==> src/rtl/fetch_controller.sv <==
// Instruction fetch sequencer: owns the fetch PC, drives an async-read instruction memory,
// and buffers fetched words in a small prefetch queue presented to decode via valid/ready.
`timescale 1ns/1ps
module fetch_controller #(
   parameter int                ADDR_W   = 9,
   parameter int                INST_W   = 16,
   parameter logic [ADDR_W-1:0] RESET_PC = '0,
   parameter int                DEPTH    = 2
) (
   input  logic              clk,
   input  logic              rst,
   output logic [ADDR_W-1:0] imem_addr,
   input  logic [INST_W-1:0] imem_inst,
   input  logic              redirect_valid,
   input  logic [ADDR_W-1:0] redirect_pc,
   input  logic              halt,
   output logic              out_valid,
   input  logic              out_ready,
   output logic [INST_W-1:0] out_inst,
   output logic [ADDR_W-1:0] out_pc,
   output logic              fault
);

   localparam int              PTR_W = (DEPTH > 1) ? $clog2(DEPTH) : 1;
   localparam logic [PTR_W:0]  FULL  = (PTR_W + 1)'(DEPTH);

   typedef enum logic [1:0] {FETCH, HALTED, FAULT} state_t;

   state_t            state;
   logic [ADDR_W-1:0] fetch_pc;
   logic [INST_W-1:0] inst_q [DEPTH];
   logic [ADDR_W-1:0] pc_q   [DEPTH];
   logic [PTR_W-1:0]  rd_ptr;
   logic [PTR_W-1:0]  wr_ptr;
   logic [PTR_W:0]    count;
   logic              deq;
   logic              push;

   assign imem_addr = fetch_pc;
   assign out_valid = (count != '0);
   assign out_inst  = out_valid ? inst_q[rd_ptr] : '0;
   assign out_pc    = out_valid ? pc_q[rd_ptr]   : '0;

   // halt is sampled before the enqueue decision, so the halting edge never pushes
   assign deq  = out_valid && out_ready;
   assign push = (state == FETCH) && !redirect_valid && !halt && ((count < FULL) || deq);

   always_ff @(posedge clk or posedge rst) begin
      // NOTE: sequential state uses non-blocking assignments so every register samples pre-edge values.
      if (rst) begin
         state    <= FETCH;
         fetch_pc <= RESET_PC;
         rd_ptr   <= '0;
         wr_ptr   <= '0;
         count    <= '0;
         fault    <= 1'b0;
      end else begin
         case (state)
            FAULT: ;
            default: begin
               if (redirect_valid) begin
                  // Redirect wins over enqueue/dequeue; the queue is emptied either way
                  rd_ptr <= '0;
                  wr_ptr <= '0;
                  count  <= '0;
                  if (redirect_pc[0]) begin
                     state <= FAULT;
                     fault <= 1'b1;
                  end else begin
                     fetch_pc <= redirect_pc;
                     state    <= ((state == FETCH) && !halt) ? FETCH : HALTED;
                  end
               end else begin
                  if (deq)
                     rd_ptr <= rd_ptr + 1'b1;
                  if (push) begin
                     wr_ptr   <= wr_ptr + 1'b1;
                     fetch_pc <= fetch_pc + ADDR_W'(2);
                  end
                  if (push && !deq)
                     count <= count + 1'b1;
                  else if (!push && deq)
                     count <= count - 1'b1;
                  state <= halt ? HALTED : FETCH;
               end
            end
         endcase
      end
   end

   // NOTE: queue storage has no reset; entries are only observable while count says they are valid.
   always_ff @(posedge clk) begin
      if (push) begin
         inst_q[wr_ptr] <= imem_inst;
         pc_q[wr_ptr]   <= fetch_pc;
      end
   end

endmodule
==> config.mk <==
export PLATFORM = asap7
export DESIGN_NAME = fetch_controller
export DESIGN_NICKNAME = d
export VERILOG_FILES = /design/src/rtl/fetch_controller.sv
export SDC_FILE = /design/constraint.sdc
export NUM_CORES = 1
export LEC_CHECK = 0
export BUFFER_PORTS_ARGS = -buffer_cell BUFx3_ASAP7_75t_R
export CAP_MARGIN = 10
export CORE_MARGIN = 2.5
export CORE_UTILIZATION = 51
export CORNER = BC
export DETAILED_ROUTE_END_ITERATION = 10
export PLACE_DENSITY = 0.78
export REMOVE_ABC_BUFFERS = 1
export SLEW_MARGIN = 10
export SYNTH_ARGS = -nofsm -noshare
export SYNTH_HDL_FRONTEND = slang
export SYNTH_SLANG_ARGS = --single-unit
==> constraint.sdc <==
# times in ps, capacitances in fF
create_clock -name clk -period 176 [get_ports clk]
set_input_delay 35.2 -clock clk [delete_from_list [all_inputs] [get_ports clk]]
set_output_delay 35.2 -clock clk [all_outputs]
set_load 3 [all_outputs]
After elaboration in Yosys (flattened, before gate mapping) --
Memory sizes are Yosys's and may differ from the RTL's. Index checks and enable logic that the tools add are counted.
Word-level totals: flip-flop bits (word level) 16, memory bits (writable) 50, output and inout bits 36, word-level logic and storage cells 57, memories kept 2
Memories:
- inst_q | depth 2, width 16, read ports 1, clocked after memory_dff 0, wr ports 1, line 31 | logic [INST_W-1:0] inst_q [DEPTH];
- pc_q | depth 2, width 9, read ports 1, clocked after memory_dff 0, wr ports 1, line 32 | logic [ADDR_W-1:0] pc_q [DEPTH];
Operators by class: add/sub/neg operators 5, $lt $le $gt $ge 1, equality and inequality tests 2, muxes and demuxes 18, bitwise gates (word level) 1, reductions and logical operators 22
Operator list (number):
- 9-bit two-way mux | 4
- 16-bit two-way mux | 1
- 2-bit two-way mux | 5
- 9-bit by 2-bit adder with 9-bit output, second input constant | 1
- 1-bit two-way mux | 8
- 1-bit logical AND | 7
- 2-bit AND reduction | 3
- 3-bit AND reduction | 2
- 2-bit nonzero test | 3
- 1-bit zero test | 4
- 3-bit nonzero test | 1
- 1-bit adder, second input constant | 2
- 2-bit by 1-bit adder with 2-bit output, second input constant | 1
- 2-bit == test, second input constant | 1
- 2-bit zero test | 1
- 2-bit < comparator, second input constant | 1
- 2-bit inequality test, second input constant | 1
- 2-bit by 1-bit subtractor with 2-bit output, second input constant | 1
- 1-bit logical OR | 1
- 1-bit NOT | 1

Longest topological paths before layout --
Gate-level depths: netlist of the first run.
depth after elaboration 9, depth in mapped cells 6

Least setup slack after synthesis of the first run --
Ideal clock, no wire load.
kind register -> register, start point register state[0], end point memory pc_q[1][6], data arrival time 166.4 ps, required time 161.0 ps, slack -5.5 ps, cell stages (with the launch flop) 7, buffers on the path 2, clock period less this slack 181.5 ps, cell sequence DFFASRHQNx1 OA211x2 BUFx6f AND3x4 BUFx3 NAND2x1 OA21x2
On the way: longest elaborated chain between the ends 6
Ends and longest elaborated chain:
- start: declaration | line 29 | state_t state;
- start signal: assignment | line 71 | state <= ((state == FETCH) && !halt) ? FETCH : HALTED;
- start signal: assignment | line 84 | state <= halt ? HALTED : FETCH;
- 2-bit zero test | line 46 | assign push = (state == FETCH) && !redirect_valid && !halt && ((count < FULL) || deq);
- 1-bit logical AND (3 in a row) | line 46
- 1-bit two-way mux | line 93 | if (push) begin
- 1-bit two-way mux (implied by the code) | line 95 | pc_q[wr_ptr] <= fetch_pc;
- end: declaration | line 32
Every way passes these cells.

Worst setup path in the final report of the first run --
start point register count[0], end point output port out_inst[2]
On the way: longest elaborated chain between the ends 2
Ends and longest elaborated chain:
- start: declaration | line 35 | logic [PTR_W:0] count;
- start signal: assignment | line 81 | count <= count + 1'b1;
- start signal: assignment | line 83 | count <= count - 1'b1;
- 2-bit nonzero test | line 40 | assign out_valid = (count != '0);
- 16-bit two-way mux | line 41 | assign out_inst = out_valid ? inst_q[rd_ptr] : '0;
- end: declaration | line 19 | output logic [INST_W-1:0] out_inst,
Every way passes these cells.

==> flow_summary.ini, run 1 <==
[die]
rows = 34
io_pins = 66
coreArea_sq_um = 86.8
start_util_pct = 53.2
die_h_um = 14.5
die_x_um = 14.5
dieArea_sq_um = 211

[finish]
area_growth_pct = 38.0
finalNonFillerCells = 553
antenna_cells = 0
fillers = 419
layout-drive-gt1-share_pct = 49.7
fin_nets = 511

[logic_synthesis]
yosysWarnings = 1
syn_area_sq_um = 46.2
synth_area_per_cell_sq_um = 0.130
syn_inst = 355
ys_types = 34
seq_area_frac_synth_pct = 42.6
ys_ff_latch = 63

[drt]
drt_iter0_markers = 88
drcViolationCount = 0
via_per_inst = 6.51
ant_nets = 0
firstDrtPassIters = 4
vias = 3600
avgRoutedWirePerCell_um = 2.06
postRouteWirelength_mm = 1.14

[power]
powerDensity_mw_per_mm2 = 55600
ir_drop_mv = 16.7
p_leak_nw = 41.2

[clock_network]
htree_levels = 3
clk_latency_ps = 45
cts.sinks = 63
clock_path_buffers = 2
cts_buffers = 9
cts_tree = built
path_clk_slew_ps = 25
clock-root-buffer = BUFx2

[placement]
port_buffers = 63
dp_slack_ps = 0.427
place_congestion = 0.510
dpl.cell_count = 496
dp_hpwl_um = 730

[global_routing]
grt_pass1_wl_mm = 1.63
grt_usage_pct = 5.96
grt_pass1_vias = 3287
grt-ovfl-total = 0
grt_max_degree = 37

[setup_path]
r2r_end = pc_q[0][7]$_DFFE_PP_
arrival_ps = 177
r2r_start = count[1]$_DFFE_PP0P_
end_kind = primary output
rrSetupSlack_ps = -23
crit_path_start_kind = register
crit_path_max_fanout = 6
cp_slowest_stage_delay_ps = 53
slowest_stage = DFFASRHQNx1
rr_worst_depth = 6
path_class = register to primary output
path_cells = NAND2x2 -> BUFx3 -> OA211x2 -> BUFx6f
critPathRequiredTime_ps = 141

[timing]
fin_crit_ps = 212
worst_pin_slew_ps = 98.8
hold_violations = 0
fin_crit_sh_pct = 121
slew_viol_final = 0
fin_ws_ps = -36.5
finalClockSkew_ps = 4.73
setup_viol = 84
max_slew_margin_pct = 69.1
rsz0062_at_grt = true
fmax_ghz = 4.71

[worst_hold_path]
hp-class = input port to register
hold_path_depth = 2
min_to = inst_q[0][1]$_DFFE_PP_
hold_path.startpoint = imem_inst[1]

[flow_run]
cap_violations = 0

[outcome]
violations = negative setup slack
status = complete, but fails checks
==> cells in the mapped netlist <==
cell type / number / share of area, %
AO221x2: 2 / 0.69
DFFHQNx1: 48 / 30
DFFASRHQNx1: 15 / 12
AND2x2: 28 / 5.3
BUFx6f: 4 / 1.3
INVx1: 47 / 4.5
NOR2x1: 19 / 3.6
NAND2x1: 38 / 7.2
OAI22x1: 3 / 0.95
NAND2x2: 1 / 0.32
AO21x1: 39 / 7.4
BUFx2: 17 / 2.7
AO32x1: 4 / 1.0
AO221x1: 1 / 0.32
BUFx3: 7 / 1.3
OR4x1: 3 / 0.66
AO22x2: 1 / 0.32
OA21x2: 11 / 2.4
AND3x4: 2 / 0.88
NOR3x1: 3 / 1.0
OA22x2: 1 / 0.32
AOI221x1: 1 / 0.44
OA211x2: 29 / 7.3
OR2x2: 1 / 0.19
OAI21x1: 2 / 0.51
AND3x1: 1 / 0.19
AND5x1: 3 / 0.76
TIEHIx1: 1 / 0.095
OR5x1: 2 / 0.51
AOI21x1: 9 / 2.3
OR3x1: 5 / 0.95
TIELOx1: 1 / 0.095
AOI22x1: 5 / 1.6
NOR2x2: 1 / 0.32
==> power by group <==
part,switching (W),internal (W),total [W]
registers,0.000190,0.000950,0.00114
logic,0.000917,0.00115,0.00207
clock network,0.000197,0.000136,0.000332
total,0.00130,0.00224,0.00354
==> worst max path at each step <==
stage / start / end / slack (ps) / cells past startpoint
5_1_grt: count[1]$_DFFE_PP0P_ / out_pc[1] / -42 / 4
3_3_place_gp: count[1]$_DFFE_PP0P_ / inst_q[1][9]$_DFFE_PP_ / 3 / 4
6_report: count[0]$_DFFE_PP0P_ / out_inst[2] / -36 / 4
2_1_floorplan: rd_ptr$_DFFE_PP0P_ / out_inst[0] / -60 / 1
4_1_cts: count[1]$_DFFE_PP0P_ / out_pc[8] / -35 / 4
3_5_place_dp: count[1]$_DFFE_PP0P_ / inst_q[1][9]$_DFFE_PP_ / 0.4 / 4
==> what timing repair did <==
item	4_1_cts	5_1_grt
hold endpoints to repair	6	10
endpoints found under the setup margin	28	86
hold buffers	6	10
gates cloned	4	7
setup buffers	6	9
resized for setup	39	45
pin swaps	11	24
==> registers in the layout (all words and copies together), names as in the netlist <==
name       flops
imem_addr      8
pc_q          16
rd_ptr         1
inst_q        32
state          2
wr_ptr         1
fault          1
count          2
==> critical path, delay by kind of cell, from the launching register on <==
family | cells | cell delay, ps
buf+inv | 2 | 33
flops | 1 | 53
simple gates | 1 | 22
compound gates | 1 | 22
==> placed cells by master (no fill, tap or decap), types with 2 or more instances in the layout <==
cell	instances
OA21x2	11
OAI21x1	2
AO21x1	39
NAND2x2	5
BUFx2	26
DFFASRHQNx1	15
AOI22x1	5
INVx1	46
OR4x1	3
NOR3x1	3
AND2x4	10
NOR2x2	17
BUFx3	69
OR3x1	5
NAND2x1	35
DFFHQNx1	48
AOI21x1	9
INVx3	3
BUFx6f	33
OA211x2	29
AND5x1	2
OR5x1	2
AO221x2	2
AO32x1	4
TIEHIx1	15
BUFx12f	5
TIELOx1	2
NOR2x1	3
AND2x2	18
AND3x4	4
OAI22x1	3
==> cells by family after synthesis <==
logic type / synth area share, %
AOI/OAI and AO/OA: 25.5
other: 0.189
and+or+nand+nor: 21.9
DFF: 42.6
buffers and inverters: 9.73
==> layout make-up <==
| cell class | instances | area [sq um] | area share [%] |
|---|---|---|---|
| tie | 17 | 0.744 | 1.17 |
| clock inverter | 3 | 0.219 | 0.343 |
| clock buffer | 12 | 1.08 | 1.69 |
| inverter | 47 | 2.07 | 3.25 |
| sequential | 63 | 19.7 | 30.9 |
| tap | 68 | 1.98 | 3.11 |
| multi-input combinational | 219 | 24.4 | 38.3 |
| timing repair buffer | 124 | 13.5 | 21.2 |
==> layer usage <==
| metal | wire length, um | global-route usage (%) |
|---|---|---|
| M7 | 0 | 0 |
| M6 | 0 | 0 |
| M5 | 28 | 1.75 |
| M4 | 128 | 3.09 |
| M3 | 544 | 11.3 |
| M2 | 438 | 12.9 |
==> through the flow <==
stage	cell area, sq um	hold slack, ps	utilization [%]	setup TNS, ps	power [W]
floorplan	44.4	35.5	-	-1641	0.00222
global placement	54.1	36.2	62.4	0	0.00274
detailed placement	54.1	37.6	62.4	0	0.00276
CTS	59.0	0.0534	68.0	-1364	0.00338
global route	63.7	0.203	73.5	-2064	0.00365
finish	63.7	1.88	73.5	-1678	0.00354
No activity file was read; power rests on OpenSTA's default activity.
==> run 2, diff against run 1 <==
CORE_UTILIZATION = 45   (was 51)
PLACE_DENSITY = 0.71   (was 0.78)
==> run 2 against run 1 <==
Net effect: the flow still finishes with violations (negative setup slack); sequential power hardly changed; hold slack gained 4.2 ps; core utilization shrank 12 points; register-to-register slack improved by 18 ps; total power is 5.7% lower; final cell count shrank 1.3%; clock skew is 1.1 ps lower; clock-buffer cell count did not move; critical endpoint is now out_inst[11]; largest power group unchanged.
==> flow_summary.ini, run 2 (synthesized netlist as in run 1, its figures left out) <==
[die]
die_x_um = 15.1
coreArea_sq_um = 97.6
io_pins = 66
start_util_pct = 47.3
rows = 36
dieArea_sq_um = 229
die_h_um = 15.1

[drt]
postRouteWirelength_mm = 1.02
vias = 3462
drt-m2-wl_um = 396
drcViolationCount = 0
wl_m3_um = 469
firstDrtPassIters = 3
avgRoutedWirePerCell_um = 1.88
drt_iter0_markers = 64
wl_m4_um = 135
via_per_inst = 6.34
ant_nets = 0

[timing]
fin_crit_sh_pct = 123
rsz0062_at_grt = true
hold_violations = 0
fin_ws_ps = -40.3
max_slew_margin_pct = 69.5
setup_viol = 53
fmax_ghz = 4.62
worst_pin_slew_ps = 97.7
finalClockSkew_ps = 3.59
fin_crit_ps = 216
slew_viol_final = 0

[power]
total_power_w = 0.00334
sw_frac_of_total_pct = 36.4
ir_drop_mv = 17.0
p_sw_w = 0.00122
seq_power_share_pct = 33.1
clockPowerShare_pct = 9.1
combPwrFrac_pct = 57.8
p_leak_nw = 36.7
p_int_w = 0.00212
powerDensity_mw_per_mm2 = 55600

[global_routing]
grt_pass1_wl_mm = 1.56
grt-ovfl-total = 0
grt_usage_pct = 5.24
grt_max_degree = 35
grt_pass1_vias = 3146

[clock_network]
cts_tree = built
cts_buffers = 9
clock-root-buffer = BUFx2
htree_levels = 3
path_clk_slew_ps = 23
cts.sinks = 63
clock_path_buffers = 2
clk_latency_ps = 45

[placement]
place_congestion = 0.521
placed_area_sq_um = 54.2
dp_hpwl_um = 734
port_buffers = 63

[worst_hold_path]
hp-class = input port to asynchronous set/reset pin

[setup_path]
arrival_ps = 181
path_class = register to primary output
crit_path_start_kind = register
crit_end = out_inst[11]
rrSetupSlack_ps = -5
crit_path_max_fanout = 34
rr_worst_depth = 4
r2r_start = count[1]$_DFFE_PP0P_
end_kind = primary output
startpoint = rd_ptr$_DFFE_PP0P_
critPathRequiredTime_ps = 141
r2r_end = imem_addr[6]$_DFFE_PP0P_

[finish]
area_growth_pct = 30.0
final_area_sq_um = 60.0
antenna_cells = 0
final_cell_mix = BUFx3, DFFHQNx1, INVx1
layout-drive-gt1-share_pct = 45.1
fillers = 532
top_register = inst_q
fin_nets = 500
final_common_cell = BUFx3
largest_reg_flops = 32

[outcome]
status = complete, but fails checks
violations = negative setup slack

[flow_run]
cap_violations = 0
run 2: worst min path at each step:
stage | to | slack [ps] | cells after the start
5_1_grt | state[0]$_DFFE_PP0N_ | 6 | 2
6_report | state[0]$_DFFE_PP0N_ | 6 | 2
4_1_cts | inst_q[0][2]$_DFFE_PP_ | 0.04 | 2
2_1_floorplan | pc_q[0][8]$_DFFE_PP_ | 35 | 1
3_5_place_dp | pc_q[0][8]$_DFFE_PP_ | 37 | 1
3_3_place_gp | pc_q[0][8]$_DFFE_PP_ | 36 | 1
run 2: critical path, cell delays in order (launching register included):
cell and delay, ps:
DFFASRHQNx1 48, BUFx10 26, NAND2x1 16, OA211x2 22
BUFx6f 13
run 2: timing repair:
action / 4_1_cts / 5_1_grt
cloned: 1 / 2
pin swaps: 3 / 3
setup buffers: 2 / 8
hold buffers: 11 / 8
gates resized for setup: 20 / 18
setup endpoints to repair: 26 / 74
hold endpoints to repair: 11 / 8
run 2: power by group through the flow:
| stage | Clock, W | Sequential [W] | Combinational, W |
|---|---|---|---|
| after CTS | 0.000309 | 0.00111 | 0.00181 |
| after detailed placement | 0 | 0.00113 | 0.00164 |
| after global placement | 0 | 0.00112 | 0.00162 |
| after global routing | 0.000325 | 0.00112 | 0.00202 |
| final | 0.000303 | 0.00111 | 0.00193 |
| after floorplan | 0 | 0.00123 | 0.000993 |
run 2: through the flow:
stage                     utilization [%]  setup slack, ps  cells  TNS (ps)  hold WS [ps]
after floorplan                         -            -59.6    342     -1641          35.5
after global placement               55.5             2.58    499         0          36.5
after detailed placement             55.5          -0.0134    499   -0.0134          37.0
after CTS                            58.9            -37.9    528      -907        0.0350
after global routing                 61.5            -47.1    546     -1238          5.92
final                                61.5            -40.3    546      -959          6.04
run 2: layer usage:
metal / track usage [%] / part of all wire, % / vias up
M7: 0 / 0 / -
M6: 0 / 0 / 0
M5: 1.14 / 2.1 / 0
M4: 3.61 / 13 / 31
M3: 9.75 / 46 / 167
M2: 11.1 / 39 / 1863
M1: - / - / 1401
run 2: cell type report:
class | count | area [sq um] | share of cell area, %
multi-input cells | 217 | 22.5 | 37.5
flip-flops and latches | 63 | 19.7 | 32.8
repair buffers | 115 | 11.8 | 19.6
well taps | 72 | 2.10 | 3.50
inverters | 47 | 2.07 | 3.45
clock buffers | 12 | 0.962 | 1.60
tie cells | 17 | 0.744 | 1.24
clock inverters | 3 | 0.219 | 0.364
==> run 3, diff against run 2 <==
CORE_ASPECT_RATIO = 2   (was default)
==> run 3 against run 2 <==
Net effect: the flow still finishes with violations (negative setup slack); first-iteration DRC count grew 67%; via count grew 8.8%; combinational power increased by 9.8%; worst setup slack improved by 2.7 ps; clock power increased by 40%; total power up 9.4%; sequential power hardly changed; routed wire length is 20% higher; largest cell class unchanged.
==> flow_summary.ini, run 3 (synthesized netlist as in run 1, its figures left out) <==
[finish]
finalNonFillerCells = 600
largest_reg_flops = 32
multiInputGateArea_sq_um = 23.2
fillers = 545
top_register = inst_q
antenna_cells = 0
final_core_util_pct = 65.1
final_common_cell = BUFx3
area_growth_pct = 40.1
fin_nets = 521
seqCellArea_sq_um = 19.7
layout-drive-gt1-share_pct = 47.8
final_cell_mix = BUFx3, DFFHQNx1, INVx1
final_area_sq_um = 64.7

[die]
dieArea_sq_um = 235
rows = 52
start_util_pct = 46.5
io_pins = 66
die_x_um = 12.2
die_h_um = 19.3
coreArea_sq_um = 99.3

[drt]
vias = 3768
wl_m4_um = 99
wl_m3_um = 697
firstDrtPassIters = 4
drcViolationCount = 0
ant_nets = 0
drt_iter0_markers = 107
postRouteWirelength_mm = 1.23
via_per_inst = 6.28
drt-m2-wl_um = 386
avgRoutedWirePerCell_um = 2.05

[setup_path]
crit_path_start_kind = register
rr_worst_depth = 5
crit_path_max_fanout = 12
path_class = register to primary output
r2r_start = count[1]$_DFFE_PP0P_
startpoint = count[1]$_DFFE_PP0P_
critPathRequiredTime_ps = 141
arrival_ps = 178
end_kind = primary output

[placement]
placed_area_sq_um = 55.0
place_congestion = 0.532
port_buffers = 63
dpl.cell_count = 529
dp_hpwl_um = 790

[clock_network]
clk_latency_ps = 47
clock_path_buffers = 2
cts_tree = built
cts_buffers = 9
htree_levels = 3
path_clk_slew_ps = 16
cts.sinks = 63
clock-root-buffer = BUFx4

[timing]
fmax_ghz = 4.68
slew_viol_final = 0
worst_pin_slew_ps = 100
fin_crit_sh_pct = 121
holdWs_ps = 2.10
finalClockSkew_ps = 3.19
fin_crit_ps = 214
setup_viol = 64
fin_ws_ps = -37.6
hold_violations = 0
max_slew_margin_pct = 68.6
rsz0062_at_grt = true

[power]
p_leak_nw = 41.5
ir_drop_mv = 10.4
powerDensity_mw_per_mm2 = 56500

[worst_hold_path]
hp-class = input port to register
hold_path.startpoint = imem_inst[5]
hold_path_depth = 2

[flow_run]
cap_violations = 0

[global_routing]
grt_max_degree = 33
grt_pass1_vias = 3383
grt_pass1_wl_mm = 1.72
grt_usage_pct = 5.75
grt-ovfl-total = 0

[outcome]
status = complete, but fails checks
violations = negative setup slack
[run 3: path summary, 6_finish.rpt]
path | endpoint | slack, ps
max | out_inst[8] | -38
min | inst_q[0][5]$_DFFE_PP_ | 2
max reg2reg | imem_addr[4]$_DFFE_PP0P_ | -14
min reg2reg | pc_q[0][8]$_DFFE_PP_ | 38
max in group asynchronous | imem_addr[4]$_DFFE_PP0P_ | 148
min in group asynchronous | count[0]$_DFFE_PP0P_ | 7
[run 3: routing by layer]
metal / part of all wire (%) / global-route usage, % / up-vias
M1: - / - / 1451
M2: 31 / 9.63 / 2071
M3: 57 / 13.1 / 199
M4: 8.0 / 2.59 / 47
M5: 3.9 / 2.49 / 0
M6: 0 / 0 / 0
M7: 0 / 0 / -
[run 3: cell type report]
cell class,count,area share (%)
Timing Repair Buffer,133,22.0
Tap cell,104,4.69
Sequential cell,63,30.4
Inverter,47,3.18
Clock inverter,2,0.225
Tie cell,17,1.15
Multi-Input combinational cell,220,35.8
Clock buffer,14,2.48
[run 3: metrics by stage]
| step | setup slack, ps | TNS (ps) | total power, W |
|---|---|---|---|
| finish | -37.6 | -1074 | 0.00365 |
| global route | -43.3 | -1268 | 0.00377 |
| CTS | -37.0 | -1305 | 0.00358 |
| detailed placement | -0.206 | -0.299 | 0.00276 |
| global placement | 1.90 | 0 | 0.00274 |
| floorplan | -59.6 | -1641 | 0.00222 |
[run 3: worst max-delay path: stages, from the launching register on]
cell and delay (ps):
DFFASRHQNx1 50, NAND2x2 15, BUFx6f 20, OA211x2 30
BUFx6f 14
[run 3: repair_timing]
action	CTS	global route
endpoints found under the setup margin	29	77
gates cloned	6	10
endpoints found under the hold margin	7	9
pin swaps	33	30
hold buffers	7	9
setup buffers	14	11
resized for setup	48	18
[run 3: power breakdown]
group	switching [W]	internal (W)
logic	0.000941	0.00118
clock network	0.000199	0.000225
registers	0.000157	0.000954
total	0.00130	0.00236
